### config.mk
export PLATFORM = ihp-sg13g2
export DESIGN_NAME = frame_scanout_flat
export DESIGN_NICKNAME = d
export VERILOG_FILES = /design/src/rtl/frame_scanout_if.sv /design/src/rtl/frame_scanout.sv /design/src/flat_wrapper.sv
export SDC_FILE = /design/constraint.sdc
export NUM_CORES = 1
export LEC_CHECK = 0
export BUFFER_PORTS_ARGS = -buffer_cell sg13g2_buf_2
export CAP_MARGIN = 20
export CORE_AREA = 17 17 140 143
export DETAILED_ROUTE_END_ITERATION = 12
export DIE_AREA = 0 0 157 160
export GPL_ROUTABILITY_DRIVEN = 0
export PLACE_DENSITY = 0.55
export SLEW_MARGIN = 20
export SYNTH_ARGS = -nofsm -noshare
export SYNTH_HDL_FRONTEND = slang
export SYNTH_SLANG_ARGS = --single-unit
### constraint.sdc
create_clock -name clk -period 3.7 [get_ports clk]
set_clock_uncertainty 0.05 [all_clocks]
set_input_delay 0.925 -clock clk [delete_from_list [all_inputs] [get_ports clk]]
set_output_delay 0.925 -clock clk [all_outputs]
set_load 0.02 [all_outputs]
### src/rtl/frame_scanout_if.sv
// Scan-out bus: VGA timing requests, frame-buffer RAM port, pixel output.
// The slave side is the scan-out engine; master is timing + RAM.
interface frame_scanout_if #(
  parameter int H_ACTIVE = 64,
  parameter int V_ACTIVE = 48,
  parameter int PIX_W    = 9
);
  localparam int AW = $clog2(H_ACTIVE * V_ACTIVE);

  logic             frame_ready;
  logic             frame_start;
  logic             pixel_req;
  logic             rd_en;
  logic [AW-1:0]    rd_addr;
  logic [PIX_W-1:0] rd_data;
  logic [PIX_W-1:0] pixel_out;
  logic             pixel_valid;
  logic             sync_err;
  logic             frame_done;

  modport master (
    output frame_ready, frame_start, pixel_req, rd_data,
    input  rd_en, rd_addr, pixel_out, pixel_valid,
    input  sync_err, frame_done
  );

  modport slave (
    input  frame_ready, frame_start, pixel_req, rd_data,
    output rd_en, rd_addr, pixel_out, pixel_valid,
    output sync_err, frame_done
  );
endinterface

### src/rtl/frame_scanout.sv
// Frame-buffer scan-out: raster walk with SCALExSCALE upscaling,
// fixed 2-cycle request-to-pixel latency, black until a frame is ready.
module frame_scanout #(
  parameter int H_ACTIVE = 64,
  parameter int V_ACTIVE = 48,
  parameter int SCALE    = 10,
  parameter int PIX_W    = 9
) (
  input  logic           clk,
  input  logic           reset,
  frame_scanout_if.slave bus
);
  localparam int AW = $clog2(H_ACTIVE * V_ACTIVE);
  localparam int XW = $clog2(H_ACTIVE);
  localparam int YW = $clog2(V_ACTIVE);
  localparam int SW = $clog2(SCALE);

  localparam logic [SW-1:0] S_MAX = SW'(SCALE - 1);
  localparam logic [XW-1:0] X_MAX = XW'(H_ACTIVE - 1);
  localparam logic [YW-1:0] Y_MAX = YW'(V_ACTIVE - 1);

  typedef enum logic [1:0] {
    ST_IDLE,
    ST_WAIT,
    ST_SCAN
  } state_t;

  state_t        r_state, w_state_n;
  logic [SW-1:0] r_sub_x, r_sub_y;
  logic [XW-1:0] r_src_x;
  logic [YW-1:0] r_src_y;
  logic [AW-1:0] r_row_base;
  logic          r_rd_en;
  logic [AW-1:0] r_rd_addr;
  logic          r_sync_err;
  logic          r_frame_done;
  logic          r_v1, r_v2, r_live2;

  logic          w_restart, w_issue;
  logic          w_err_n, w_done_n;
  logic [SW-1:0] w_b_sx, w_b_sy, w_sx_n, w_sy_n;
  logic [XW-1:0] w_b_x, w_x_n;
  logic [YW-1:0] w_b_y, w_y_n;
  logic [AW-1:0] w_b_rb, w_rb_n, w_addr_n;
  logic [PIX_W-1:0] w_pix;

  always_comb begin
    w_state_n = r_state;
    w_restart = 1'b0;
    w_issue   = 1'b0;
    w_err_n   = 1'b0;
    w_done_n  = 1'b0;
    unique case (r_state)
      ST_IDLE: begin
        if (bus.frame_ready) w_state_n = ST_WAIT;
      end
      ST_WAIT: begin
        if (bus.frame_start && bus.frame_ready) begin
          w_state_n = ST_SCAN;
          w_restart = 1'b1;
          w_issue   = bus.pixel_req;
        end else if (!bus.frame_ready) begin
          w_state_n = ST_IDLE;
        end
      end
      ST_SCAN: begin
        w_issue   = bus.pixel_req;
        w_restart = bus.frame_start;
        w_err_n   = bus.frame_start;
      end
      default: w_state_n = ST_IDLE;
    endcase

    // A restart zeroes the walk before a same-cycle request is served
    w_b_sx = w_restart ? '0 : r_sub_x;
    w_b_x  = w_restart ? '0 : r_src_x;
    w_b_sy = w_restart ? '0 : r_sub_y;
    w_b_y  = w_restart ? '0 : r_src_y;
    w_b_rb = w_restart ? '0 : r_row_base;

    w_sx_n   = w_b_sx;
    w_x_n    = w_b_x;
    w_sy_n   = w_b_sy;
    w_y_n    = w_b_y;
    w_rb_n   = w_b_rb;
    w_addr_n = r_rd_addr;

    if (w_issue) begin
      w_addr_n = w_b_rb + AW'(w_b_x);
      if (w_b_sx != S_MAX) begin
        w_sx_n = w_b_sx + SW'(1);
      end else begin
        w_sx_n = '0;
        if (w_b_x != X_MAX) begin
          w_x_n = w_b_x + XW'(1);
        end else begin
          w_x_n = '0;
          if (w_b_sy != S_MAX) begin
            w_sy_n = w_b_sy + SW'(1);
          end else begin
            w_sy_n = '0;
            if (w_b_y != Y_MAX) begin
              w_y_n  = w_b_y + YW'(1);
              w_rb_n = w_b_rb + AW'(H_ACTIVE);
            end else begin
              w_y_n     = '0;
              w_rb_n    = '0;
              w_done_n  = 1'b1;
              w_state_n = ST_WAIT;
            end
          end
        end
      end
    end
  end

  always_ff @(posedge clk) begin
    if (reset) begin
      r_state      <= ST_IDLE;
      r_sub_x      <= '0;
      r_src_x      <= '0;
      r_sub_y      <= '0;
      r_src_y      <= '0;
      r_row_base   <= '0;
      r_rd_en      <= 1'b0;
      r_rd_addr    <= '0;
      r_sync_err   <= 1'b0;
      r_frame_done <= 1'b0;
      r_v1         <= 1'b0;
      r_v2         <= 1'b0;
      r_live2      <= 1'b0;
    end else begin
      r_state      <= w_state_n;
      r_sub_x      <= w_sx_n;
      r_src_x      <= w_x_n;
      r_sub_y      <= w_sy_n;
      r_src_y      <= w_y_n;
      r_row_base   <= w_rb_n;
      r_rd_en      <= w_issue;
      r_rd_addr    <= w_addr_n;
      r_sync_err   <= w_err_n;
      r_frame_done <= w_done_n;
      r_v1         <= bus.pixel_req;
      r_v2         <= r_v1;
      r_live2      <= r_rd_en;
    end
  end

  // Black unless this slot's request actually read the RAM
  assign w_pix = (r_v2 && r_live2) ? bus.rd_data : '0;

  assign bus.rd_en       = r_rd_en;
  assign bus.rd_addr     = r_rd_addr;
  assign bus.pixel_out   = w_pix;
  assign bus.pixel_valid = r_v2;
  assign bus.sync_err    = r_sync_err;
  assign bus.frame_done  = r_frame_done;
endmodule

### src/flat_wrapper.sv
// flat-port wrapper written by rule: the top's interface ports become plain ports
module frame_scanout_flat 
#(
  parameter int H_ACTIVE = 64,
  parameter int V_ACTIVE = 48,
  parameter int SCALE    = 10,
  parameter int PIX_W    = 9
)
  (clk, reset, bus_frame_ready, bus_frame_start, bus_pixel_req, bus_rd_data, bus_rd_en, bus_rd_addr, bus_pixel_out, bus_pixel_valid, bus_sync_err, bus_frame_done);
  frame_scanout_if #(.H_ACTIVE(H_ACTIVE), .V_ACTIVE(V_ACTIVE), .PIX_W(PIX_W)) bus_i ();
  input  logic clk;
  input  logic reset;
  input wire logic [$bits(bus_i.frame_ready)-1:0] bus_frame_ready;
  input wire logic [$bits(bus_i.frame_start)-1:0] bus_frame_start;
  input wire logic [$bits(bus_i.pixel_req)-1:0] bus_pixel_req;
  input wire logic [$bits(bus_i.rd_data)-1:0] bus_rd_data;
  output wire logic [$bits(bus_i.rd_en)-1:0] bus_rd_en;
  output wire logic [$bits(bus_i.rd_addr)-1:0] bus_rd_addr;
  output wire logic [$bits(bus_i.pixel_out)-1:0] bus_pixel_out;
  output wire logic [$bits(bus_i.pixel_valid)-1:0] bus_pixel_valid;
  output wire logic [$bits(bus_i.sync_err)-1:0] bus_sync_err;
  output wire logic [$bits(bus_i.frame_done)-1:0] bus_frame_done;
  assign bus_i.frame_ready = bus_frame_ready;
  assign bus_i.frame_start = bus_frame_start;
  assign bus_i.pixel_req = bus_pixel_req;
  assign bus_i.rd_data = bus_rd_data;
  assign bus_rd_en = bus_i.rd_en;
  assign bus_rd_addr = bus_i.rd_addr;
  assign bus_pixel_out = bus_i.pixel_out;
  assign bus_pixel_valid = bus_i.pixel_valid;
  assign bus_sync_err = bus_i.sync_err;
  assign bus_frame_done = bus_i.frame_done;
  frame_scanout #(.H_ACTIVE(H_ACTIVE), .V_ACTIVE(V_ACTIVE), .SCALE(SCALE), .PIX_W(PIX_W)) u_core (.clk(clk), .reset(reset), .bus(bus_i));
endmodule
### ihp-sg13g2_excerpts/config.mk
# Excerpt of ihp-sg13g2/config.mk
# The design's config.mk overrides what is set with ?=.
export DONT_USE_CELLS += \
sg13g2_lgcp_1 \
sg13g2_sighold \
sg13g2_slgcp_1 \
sg13g2_dfrbp_2
export MIN_ROUTING_LAYER    ?= Metal2
export MAX_ROUTING_LAYER    ?= Metal5
### ihp-sg13g2_excerpts/tech.lef
# Excerpt of ihp-sg13g2/lef/sg13g2_tech.lef
LAYER Metal1
  TYPE ROUTING ;
  DIRECTION HORIZONTAL ;
  PITCH 0.42 ;
  WIDTH 0.16 ;
END Metal1
LAYER Metal2
  TYPE ROUTING ;
  DIRECTION VERTICAL ;
  PITCH 0.48 ;
  WIDTH 0.20 ;
END Metal2
LAYER Metal3
  TYPE ROUTING ;
  DIRECTION HORIZONTAL ;
  PITCH 0.42 ;
  WIDTH 0.20 ;
END Metal3
LAYER Metal4
  TYPE ROUTING ;
  DIRECTION VERTICAL ;
  PITCH 0.48 ;
  WIDTH 0.20 ;
END Metal4
LAYER Metal5
  TYPE ROUTING ;
  DIRECTION HORIZONTAL ;
  PITCH 0.42 ;
  WIDTH 0.20 ;
END Metal5
# Excerpt of ihp-sg13g2/lef/sg13g2_stdcell.lef
SITE CoreSite
  CLASS CORE ;
  SIZE 0.48 BY 3.78 ;
END CoreSite
### ihp-sg13g2_excerpts/setRC.tcl
# Excerpt of ihp-sg13g2/setRC.tcl
# kohm/um and pF/um, for estimates until the routed wires are extracted.
set_layer_rc -layer Metal2 -resistance 2.53519E-03 -capacitance 1.69121E-04
set_layer_rc -layer Metal3 -resistance 1.54329E-03 -capacitance 1.82832E-04
set_layer_rc -layer Metal4 -resistance 6.31424E-04 -capacitance 1.66454E-04
set_layer_rc -layer Metal5 -resistance 6.84051E-04 -capacitance 8.57431E-05
set_wire_rc -signal -resistance 2.07259E-03 -capacitance 1.73072E-04
set_wire_rc -clock -resistance 2.48603E-03 -capacitance 1.44812E-04
### ihp-sg13g2_excerpts/cells.lib
/* An excerpt, not the whole library; the values are those that the flow read. Cells: for some kinds
   of gate, the type with the most total area after synthesis of the first run. Some cells of the
   worst setup path after synthesis of the first run are included. Some of that path's arcs have
   their delay table, in full. The other tables are samples, cut to their first index points.
   Everything else is left out. */
/* ihp-sg13g2/lib/sg13g2_stdcell_typ_1p20V_25C.lib */
library (sg13g2_stdcell_typ_1p20V_25C) {
  delay_model : table_lookup;
  capacitive_load_unit (1,pf);
  leakage_power_unit : "1pW";
  time_unit : "1ns";
  voltage_unit : "1V";
  input_threshold_pct_fall : 50;
  input_threshold_pct_rise : 50;
  nom_temperature : 25;
  nom_voltage : 1.2;
  output_threshold_pct_fall : 50;
  output_threshold_pct_rise : 50;
  slew_lower_threshold_pct_fall : 20;
  slew_lower_threshold_pct_rise : 20;
  slew_upper_threshold_pct_fall : 80;
  slew_upper_threshold_pct_rise : 80;
  operating_conditions (sg13g2_stdcell_typ_1p20V_25C) {
    process : 1;
    temperature : 25;
    voltage : 1.2;
  }
  power_lut_template (POWER_7x7ds1) {
    variable_1 : input_transition_time;
    variable_2 : total_output_net_capacitance;
  }
  lu_table_template (TIMING_DELAY_7x7ds1) {
    variable_1 : input_net_transition;
    variable_2 : total_output_net_capacitance;
  }
  power_lut_template (passive_POWER_7x1ds1) {
    variable_1 : input_transition_time;
  }
  cell (sg13g2_a21oi_1) {
    area : 9.072;
    cell_leakage_power : 114.477;
    pin (Y) {
      direction : "output";
      function : "!((A1*A2)+B1)";
      timing () {
        related_pin : "A2";
        timing_sense : negative_unate;
        timing_type : combinational;
        cell_rise (TIMING_DELAY_7x7ds1) {
          index_1 ("0.0186, 0.0966, 0.174, 0.3294, 0.6408, 1.263, 2.5074");
          index_2 ("0.001, 0.0234, 0.039, 0.0648, 0.108, 0.18, 0.3");
          values ( \
            "0.0549455, 0.186451, 0.276798, 0.42621, 0.675843, 1.09195, 1.7847", \
            "0.0831245, 0.219637, 0.310125, 0.459486, 0.709508, 1.12567, 1.81979", \
            "0.100136, 0.247476, 0.338835, 0.488364, 0.738427, 1.15533, 1.84734", \
            "0.12236, 0.296557, 0.393826, 0.546295, 0.796906, 1.21322, 1.90683", \
            "0.149599, 0.375366, 0.487611, 0.654506, 0.914106, 1.33362, 2.02739", \
            "0.180584, 0.486707, 0.627909, 0.826543, 1.11728, 1.56075, 2.26428", \
            "0.221985, 0.635455, 0.826465, 1.08257, 1.43728, 1.94731, 2.70578" \
          );
        }
      }
    }
    pin (A1) {
      direction : "input";
      capacitance : 0.00301392;
      rise_capacitance : 0.00298592;
      fall_capacitance : 0.00304192;
    }
    pin (A2) {
      direction : "input";
      capacitance : 0.00304949;
      rise_capacitance : 0.00309582;
      fall_capacitance : 0.00300316;
    }
    pin (B1) {
      direction : "input";
      capacitance : 0.00287829;
      rise_capacitance : 0.0029488;
      fall_capacitance : 0.00280779;
    }
  }
  cell (sg13g2_dfrbpq_1) {
    area : 48.9888;
    cell_leakage_power : 510.516;
    pin (Q) {
      direction : "output";
      function : "IQ";
    }
    pin (CLK) {
      direction : "input";
      capacitance : 0.00276968;
      rise_capacitance : 0.00296935;
      fall_capacitance : 0.00253673;
      internal_power () {
        rise_power (passive_POWER_7x1ds1) {
          index_1 ("0.0186, 0.0966, 0.174");
          values ( \
            "0.0110468, 0.0106605, 0.0106869" \
          );
        }
      }
    }
    pin (D) {
      direction : "input";
      capacitance : 0.00141962;
      rise_capacitance : 0.00140953;
      fall_capacitance : 0.00142972;
    }
    pin (RESET_B) {
      direction : "input";
      capacitance : 0.00508666;
      rise_capacitance : 0.00509659;
      fall_capacitance : 0.00507838;
    }
    ff (IQ,IQN) {
      clear : "RESET_B'";
      clocked_on : "CLK";
      next_state : "D";
    }
  }
  cell (sg13g2_nand2_1) {
    area : 7.2576;
    cell_leakage_power : 81.2456;
    pin (Y) {
      direction : "output";
      function : "!(A*B)";
    }
    pin (A) {
      direction : "input";
      capacitance : 0.00288593;
      rise_capacitance : 0.00292764;
      fall_capacitance : 0.00284422;
    }
    pin (B) {
      direction : "input";
      capacitance : 0.00297812;
      rise_capacitance : 0.00309603;
      fall_capacitance : 0.0028602;
    }
  }
  cell (sg13g2_nor2_1) {
    area : 7.2576;
    cell_leakage_power : 82.9235;
    pin (Y) {
      direction : "output";
      function : "!(A+B)";
    }
    pin (A) {
      direction : "input";
      capacitance : 0.00304068;
      rise_capacitance : 0.00301218;
      fall_capacitance : 0.00306918;
    }
    pin (B) {
      direction : "input";
      capacitance : 0.00291906;
      rise_capacitance : 0.00299277;
      fall_capacitance : 0.00284534;
    }
  }
  cell (sg13g2_nor2_2) {
    area : 10.8864;
    pin (Y) {
      direction : "output";
      function : "!(A+B)";
      timing () {
        related_pin : "B";
        timing_sense : negative_unate;
        timing_type : combinational;
        cell_rise (TIMING_DELAY_7x7ds1) {
          index_1 ("0.0186, 0.0966, 0.174, 0.3294, 0.6408, 1.263, 2.5074");
          index_2 ("0.001, 0.0234, 0.039, 0.0648, 0.108, 0.18, 0.3");
          values ( \
            "0.0310609, 0.0993172, 0.144975, 0.219761, 0.344584, 0.552478, 0.899323", \
            "0.0515849, 0.133242, 0.179925, 0.255235, 0.380412, 0.588677, 0.935714", \
            "0.062146, 0.161613, 0.212425, 0.289809, 0.415365, 0.623506, 0.970105", \
            "0.0767924, 0.204997, 0.266687, 0.354271, 0.486423, 0.696637, 1.04305", \
            "0.0960221, 0.26652, 0.346924, 0.456857, 0.612191, 0.839146, 1.19266", \
            "0.121341, 0.34647, 0.454533, 0.599503, 0.797765, 1.07213, 1.46405", \
            "0.153764, 0.45101, 0.594452, 0.790402, 1.05603, 1.41106, 1.90204" \
          );
        }
      }
    }
    pin (A) {
      direction : "input";
      capacitance : 0.00580332;
      rise_capacitance : 0.0057576;
      fall_capacitance : 0.00584904;
    }
    pin (B) {
      direction : "input";
      capacitance : 0.00560432;
      rise_capacitance : 0.00575112;
      fall_capacitance : 0.00545751;
    }
  }
  cell (sg13g2_xnor2_1) {
    area : 14.5152;
    cell_leakage_power : 194.767;
    pin (Y) {
      direction : "output";
      function : "!(A^B)";
      internal_power () {
        related_pin : "B";
        rise_power (POWER_7x7ds1) {
          index_1 ("0.0186, 0.0966");
          index_2 ("0.001, 0.0234");
          values ( \
            "0.00795466, 0.0079216", \
            "0.00761747, 0.00777512" \
          );
        }
      }
    }
    pin (A) {
      direction : "input";
      capacitance : 0.00562179;
      rise_capacitance : 0.00565498;
      fall_capacitance : 0.0055886;
    }
    pin (B) {
      direction : "input";
      capacitance : 0.00508831;
      rise_capacitance : 0.00510961;
      fall_capacitance : 0.00506701;
    }
  }
}
-- Use of the excerpt's cells after synthesis of the first run
- cells by type (cell ; count ; total area (sq um)):
    dfrbpq_1 ; 52 ; 2547.4
    xnor2_1 ; 20 ; 290.3
    nor2_1 ; 31 ; 225.0
    nand2_1 ; 30 ; 217.7
    a21oi_1 ; 23 ; 208.7
    nor2_2 ; 1 ; 10.9
    types not in the excerpt (27) ; 162 ; 1634.5
    all cells ; 319 ; 5134.4

-- Worst setup path after synthesis of the first run, arc by arc
No wires, ideal clock.
- kind: input-to-reg
- input arrival: 0.9250 ns
- arc by arc (cell ; timing arc ; edge in and out ; input slew (ns) ; output load (pF) ; arc delay (ns) ; arrival at the output (ns)):
    nand3b_1 ; B to Y ; fall to rise ; 0.0000 ; 0.0060 ; 0.0359 ; 0.9609
    a21o_1 ; A2 to X ; rise to rise ; 0.0478 ; 0.0087 ; 0.1215 ; 1.0823
    buf_8 ; A to X ; rise to rise ; 0.0505 ; 0.0208 ; 0.0791 ; 1.1615
    nand4_1 ; D to Y ; rise to fall ; 0.0254 ; 0.0239 ; 0.2676 ; 1.4291
    nor2_2 ; B to Y ; fall to rise ; 0.2906 ; 0.0356 ; 0.2402 ; 1.6693
    mux2_1 ; S to X ; rise to fall ; 0.2066 ; 0.0030 ; 0.2056 ; 1.8749
    a21oi_1 ; A2 to Y ; fall to rise ; 0.0356 ; 0.0014 ; 0.0635 ; 1.9384
- arrival time: 1.9384 ns
- required time: 3.5236 ns
- path slack: 1.5852 ns

==> results of run 1 <==
## area by class of cell
cell class	count	area [sq um]	area share, %
multi-input cells	240	2390	40.1
clock inverters	4	21.8	0.364
repair buffers	51	439	7.35
flip-flops and latches	52	2550	42.6
inverters	12	65.3	1.09
clock buffers	9	131	2.19
tie cells	52	377	6.32
## per-stage QoR
stage	cells	power [uW]	util [%]	instance area (sq um)	hold slack, ps
floorplan	370	794	-	5500	196
global placement	407	805	39.3	5820	200
detailed placement	407	805	39.3	5820	199
CTS	420	1020	40.4	5970	213
global route	420	1050	40.4	5970	221
finish	420	1010	40.4	5970	213
## worst max-delay path: cells and delay by family
kind,cells,cell delay [ps]
AO/OA/AOI/OAI,2,330
buffers and inverters,2,280
multiplexers,1,200
AND/OR/NAND/NOR,3,590
## flip-flops by register name, summed over array words and instances (netlist names), 2 cells and up
signal / flops
u_core.r_row_base: 12
u_core.r_state: 2
u_core.bus.rd_addr: 12
u_core.r_sub_y: 4
u_core.r_src_y: 6
u_core.r_sub_x: 4
u_core.r_src_x: 6
## routing by layer
| layer | track usage [%] | up-vias | share of wire [%] |
|---|---|---|---|
| Metal1 | - | 1283 | - |
| Metal2 | 12.2 | 1028 | 52 |
| Metal3 | 8.32 | 40 | 46 |
| Metal4 | 0 | 0 | 1.7 |
| Metal5 | 0 | - | 0 |
## synth_stat cells (9+ instances only)
library cell,number
sg13g2_a21oi_1,23
sg13g2_nor2_1,31
sg13g2_nand2_1,30
sg13g2_inv_1,12
sg13g2_nor3_1,9
sg13g2_and2_1,22
sg13g2_o21ai_1,16
sg13g2_xnor2_1,20
sg13g2_nand3_1,15
sg13g2_nand2b_1,9
sg13g2_dfrbpq_1,52
sg13g2_buf_1,11
## cells by family (layout without fill, tap and decap cells)
logic type	after synthesis	count (layout)	share of synthesized area [%]
AOI/OAI and AO/OA	56	56	10.9
xor gates and xnor gates	28	28	7.92
buffers and inverters	26	76	3.64
DFF	52	52	49.6
muxes	3	3	1.06
other	1	52	0.141
and+or+nand+nor	153	153	26.7
## how the worst min path moves through the flow
stage | from | end | slack, ps | cells past startpoint
final | u_core.r_v1 | u_core.bus.pixel_valid | 210 | 1
after floorplan | u_core.r_v1 | u_core.bus.pixel_valid | 200 | 1
after global routing | u_core.r_v1 | u_core.bus.pixel_valid | 220 | 1
after CTS | u_core.r_v1 | u_core.bus.pixel_valid | 210 | 1
after detailed placement | u_core.r_v1 | u_core.bus.pixel_valid | 200 | 1
after global placement | u_core.r_v1 | u_core.bus.pixel_valid | 200 | 1
## power groups by stage
stage	logic [uW]	registers, uW	clock network (uW)
after detailed placement	31.0	774	0
after global placement	30.6	774	0
after floorplan	19.9	775	0
after global routing	36.1	762	250
final	31.2	763	219
after CTS	31.1	762	230
==> impl_metrics.env, run 1 <==
export IMPL_grt_use_total_pct=5.05
export IMPL_port_buffers=38
export IMPL_synth_flop_cell="sg13g2_dfrbpq_1"
export IMPL_initial_antenna_violation_count=0
export IMPL_clkLatencyLatePin_ps=240
export IMPL_grt_pass1_vias=2371
export IMPL_synth_seq_cells=52
export IMPL_clock_power_share_pct=21.6
export IMPL_setup_tns_final_ps=0
export IMPL_cts_buffers_inserted=9
export IMPL_insertedDiodeCount=0
export IMPL_vias_per_cell=5.60
export IMPL_post_synth_num_cell_types=33
export IMPL_pins_over_their_fanout_limit=0
export IMPL_worst_setup_path_startpoint="bus_frame_ready"
export IMPL_cts_max_path_buffers=2
export IMPL_critPathLaunchType="input port"
export IMPL_initialDrtViolationCount=65
export IMPL_power_report_internal_total_uw=864
export IMPL_cts_hold_buf=0
export IMPL_layout_drive_gt1_share_pct=12.4
export IMPL_sw_frac_of_total_pct=14.6
export IMPL_cp_max_fo=8
export IMPL_tapcell_inserted=0
export IMPL_cts_setup_buffers=0
export IMPL_dp_hpwl_mm=7.04
export IMPL_ys_warn_count=1
export IMPL_core_area_sq_um=14800
export IMPL_min_path_type="reg2reg"
export IMPL_power_switching_uw=148
export IMPL_timing_critical_path_to="u_core.r_sub_y[3]"
export IMPL_metal2Wirelength_mm=4.69
export IMPL_clkTransAtPathRegs_ps=50
export IMPL_achievable_frequency_mhz=441
export IMPL_mostFrequentLayoutCells="sg13g2_dfrbpq_1, sg13g2_tiehi, sg13g2_buf_2, sg13g2_nor2_1, sg13g2_nand2_1"
export IMPL_die_x_um=157
export IMPL_number_of_cells_traversed_by_the_worst_register_to_register_path=8
export IMPL_dpl_worst_slack_ps=1180
export IMPL_cellPowerDensity_nw_per_um2=170
export IMPL_layout_worst_path_cycle_share_pct=61.3
export IMPL_ios=39
export IMPL_cts_root_buf="sg13g2_buf_4"
export IMPL_r2r_setup_slack_ps=1830
export IMPL_design_die_area_sq_um=25100
export IMPL_vdd_ir_drop_max_uv=2210
export IMPL_rsz0062_at_grt="false"
export IMPL_syn_avg_cell_area_sq_um=16.1
export IMPL_maxSlewViolCount=0
export IMPL_syn_to_final_growth_pct=16.4
export IMPL_critical_path_cell_chain="buf_2 > nand2b_1 > o21ai_1 > nand4_1 > buf_1 > nor3_1 > mux2_1 > a21oi_1"
export IMPL_final_antenna_net_count=0
export IMPL_floorplan_rows=32
export IMPL_share_seq_of_total_power_pct=75.3
export IMPL_die_h_um=160
export IMPL_syn_cell_area_sq_um=5130
export IMPL_synth_top_cells_by_area="sg13g2_dfrbpq_1, sg13g2_xnor2_1, sg13g2_nor2_1, sg13g2_nand2_1, sg13g2_a21oi_1"
export IMPL_pin_count_of_the_biggest_net_entering_global_routing=9
export IMPL_grt_remaining_overflow=0
export IMPL_p_comb_share_pct=3.1
export IMPL_total_via_count_in_the_routed_design=2351
export IMPL_yosysTopAreaCell="sg13g2_dfrbpq_1"
export IMPL_report_final_setup_viol=0
export IMPL_syn_inst=319
export IMPL_numClockSinks=52
export IMPL_path_class="in2reg"
export IMPL_postRouteWirelength_mm=8.99
export IMPL_end_kind="flip-flop"
export IMPL_timing_final_ws_setup_ps=1430
export IMPL_netlist_area_leader_share_pct=49.6
export IMPL_outcome="finished, final reports clean"
export IMPL_critical_path_arrival_ps=2330
export IMPL_reg2reg_start="u_core.r_sub_y[1]"
export IMPL_r2r_end="u_core.r_row_base[9]"
export IMPL_cap_viol_max_count=0
export IMPL_critPathSlowestCell="sg13g2_nand4_1"
export IMPL_seq_area_frac_synth_pct=49.6
export IMPL_start_util_pct=34.7
export IMPL_max_stage_delay_ps=320
export IMPL_tritonroute_pass_1_iters=4
export IMPL_worstMarginPinSlew_ps=597
export IMPL_routed_wl_metal4_um=154
export IMPL_finish_net_count=432
export IMPL_ctsHtreeMaxLevel=3
export IMPL_cts_tree="done"
export IMPL_timing_critical_path_required_ps=3760
export IMPL_grt_pass1_wl_mm=14.7
export IMPL_finalWorstPathRequiredPeriod_ps=2270
export IMPL_drc_errors=0
export IMPL_cts_resized=0
export IMPL_routed_wire_length_per_instance_um=21.4
export IMPL_fill_cells=955
export IMPL_max_slew_margin_rel_pct=76.2
export IMPL_leakage_uw=0.565
export IMPL_routed_wl_metal3_mm=4.15
export IMPL_hold_viol=0
No activity file was read; power rests on OpenSTA's default activity.
==> run 2, diff against run 1 <==
Clock period 3.7 ns to 2.1 ns, I/O delays scaled along.
==> run 2 against run 1 <==
  * First-iteration DRC count grew 88%
  * Power grew 77%
  * Setup slack lost 1000 ps
  * Wire length grew 2.2%
  * Flip-flop and latch count is the same
  * Global-route usage is essentially flat
  * Via count shrank 0.34%
  * Hold slack lost 1.4 ps
  * Critical endpoint unchanged
==> impl_metrics.env, run 2 (synthesis results as in run 1) <==
export IMPL_p_comb_share_pct=3.2
export IMPL_achievable_frequency_mhz=596
export IMPL_numClockSinks=52
export IMPL_sw_frac_of_total_pct=15.0
export IMPL_critPathSlowestCell="sg13g2_and4_1"
export IMPL_finalWorstPathRequiredPeriod_ps=1680
export IMPL_clkLatencyLatePin_ps=240
export IMPL_whs_ps=212
export IMPL_grt_remaining_overflow=0
export IMPL_ios=39
export IMPL_floorplan_rows=32
export IMPL_outcome="finished, final reports clean"
export IMPL_report_final_setup_viol=0
export IMPL_vdd_ir_drop_max_uv=4270
export IMPL_initialDrtViolationCount=122
export IMPL_clkTransAtPathRegs_ps=50
export IMPL_cts_resized=0
export IMPL_path_class="reg2reg"
export IMPL_pin_count_of_the_biggest_net_entering_global_routing=9
export IMPL_setup_tns_final_ps=0
export IMPL_critPathLaunchType="flip-flop"
export IMPL_layout_worst_path_cycle_share_pct=79.9
export IMPL_grt_use_total_pct=5.04
export IMPL_cts_buffers_inserted=9
export IMPL_sequential_cell_area_sq_um=2550
export IMPL_cts_max_path_buffers=2
export IMPL_timing_critical_path_required_ps=2160
export IMPL_share_seq_of_total_power_pct=75.0
export IMPL_fill_cells=951
export IMPL_grt_pass1_vias=2426
export IMPL_power_switching_uw=269
export IMPL_insertedDiodeCount=0
export IMPL_cts_tree="done"
export IMPL_worstMarginPinSlew_ps=442
export IMPL_design_die_area_sq_um=25100
export IMPL_grt_pass1_wl_mm=14.6
export IMPL_power_report_internal_total_uw=1520
export IMPL_min_path_type="reg2reg"
export IMPL_tritonroute_pass_1_iters=4
export IMPL_port_buffers=38
export IMPL_die_h_um=160
export IMPL_start_util_pct=34.7
export IMPL_rsz0062_at_grt="false"
export IMPL_maxSlewViolCount=0
export IMPL_ctsHtreeMaxLevel=3
export IMPL_dp_hpwl_mm=7.21
export IMPL_clock_power_share_pct=21.8
export IMPL_leakage_uw=0.564
export IMPL_total_via_count_in_the_routed_design=2343
export IMPL_min_delay_start="u_core.r_v1"
export IMPL_pins_over_their_fanout_limit=0
export IMPL_cellPowerDensity_nw_per_um2=298
export IMPL_drc_errors=0
export IMPL_final_antenna_net_count=0
export IMPL_end_kind="flip-flop"
export IMPL_core_area_sq_um=14800
export IMPL_max_slew_margin_rel_pct=82.4
export IMPL_postRouteWirelength_mm=9.19
export IMPL_die_x_um=157
export IMPL_worst_setup_path_startpoint="u_core.r_sub_x[3]"
export IMPL_tapcell_inserted=0
export IMPL_routed_wire_length_per_instance_um=21.6
export IMPL_cp_max_fo=7
export IMPL_hold_viol=0
export IMPL_reg2reg_start="u_core.r_sub_x[3]"
export IMPL_syn_to_final_growth_pct=17.2
export IMPL_max_stage_delay_ps=250
export IMPL_initial_antenna_violation_count=0
export IMPL_cts_setup_buffers=0
export IMPL_layout_drive_gt1_share_pct=12.2
export IMPL_mostFrequentLayoutCells="sg13g2_dfrbpq_1, sg13g2_tiehi, sg13g2_buf_2, sg13g2_nor2_1, sg13g2_nand2_1"
export IMPL_area_used_by_multi_input_combinational_logic_sq_um=2390
export IMPL_finish_net_count=438
export IMPL_final_util_pct=40.6
export IMPL_cts_root_buf="sg13g2_buf_4"
export IMPL_vias_per_cell=5.50
export IMPL_critical_path_cell_chain="nor2b_1 > and4_1 > nand4_1 > buf_1 > nor3_1 > mux2_1 > a21oi_1"
export IMPL_cap_viol_max_count=0
export IMPL_cts_hold_buf=0
export IMPL_critical_path_arrival_ps=1740
-- run 2: cell count changes in the layout (fill, tap and decap cells not counted) --
cell	change
sg13g2_buf_1	+6
-- run 2: power by group through the flow --
stage / combinational [uW] / clock (uW) / sequential [uW]
after floorplan: 35.0 / 0 / 1360
after global placement: 56.3 / 0 / 1360
after detailed placement: 56.4 / 0 / 1360
after CTS: 56.6 / 412 / 1340
after global routing: 64.7 / 445 / 1340
final: 57.0 / 392 / 1340
-- run 2: worst max-delay path: cells and delay by family, from the launching register on --
| kind | cells | cell delay [ps] |
|---|---|---|
| DFF | 1 | 220 |
| muxes | 1 | 200 |
| AOI/OAI and AO/OA | 1 | 70 |
| buffers and inverters | 1 | 190 |
| and+or+nand+nor | 4 | 820 |
-- run 2: path summary, 6_finish.rpt --
| check | cells after the start | endpoint | slack, ps |
|---|---|---|---|
| worst max-delay path | 7 | u_core.r_sub_y[3] | 420 |
| worst min-delay path | 1 | u_core.bus.pixel_valid | 210 |
| worst max register to register | 7 | u_core.r_sub_y[3] | 420 |
| worst min register to register | 1 | u_core.bus.pixel_valid | 210 |
-- run 2: routing by layer --
metal | track usage, % | routed length [um] | vias up
Metal1 | - | - | 1293
Metal2 | 12.0 | 4860 | 1029
Metal3 | 8.45 | 4240 | 21
Metal4 | 0 | 88 | 0
Metal5 | 0 | 0 | -
-- run 2: cell type report --
class	instances	area share [%]
clock buffers	9	2.17
inverters	12	1.09
clock inverters	4	0.362
tie cells	52	6.27
multi-input cells	240	39.8
flip-flops and latches	52	42.3
repair buffers	57	8.02
-- run 2: metrics by stage --
| step | std cells | setup WS [ps] | area, sq um | power [uW] |
|---|---|---|---|---|
| 2_1_floorplan | 370 | 385 | 5500 | 1400 |
| 3_3_place_gp | 413 | 299 | 5870 | 1420 |
| 3_5_place_dp | 413 | 268 | 5870 | 1420 |
| 4_1_cts | 426 | 436 | 6020 | 1810 |
| 5_1_grt | 426 | 249 | 6020 | 1850 |
| 6_report | 426 | 422 | 6020 | 1790 |
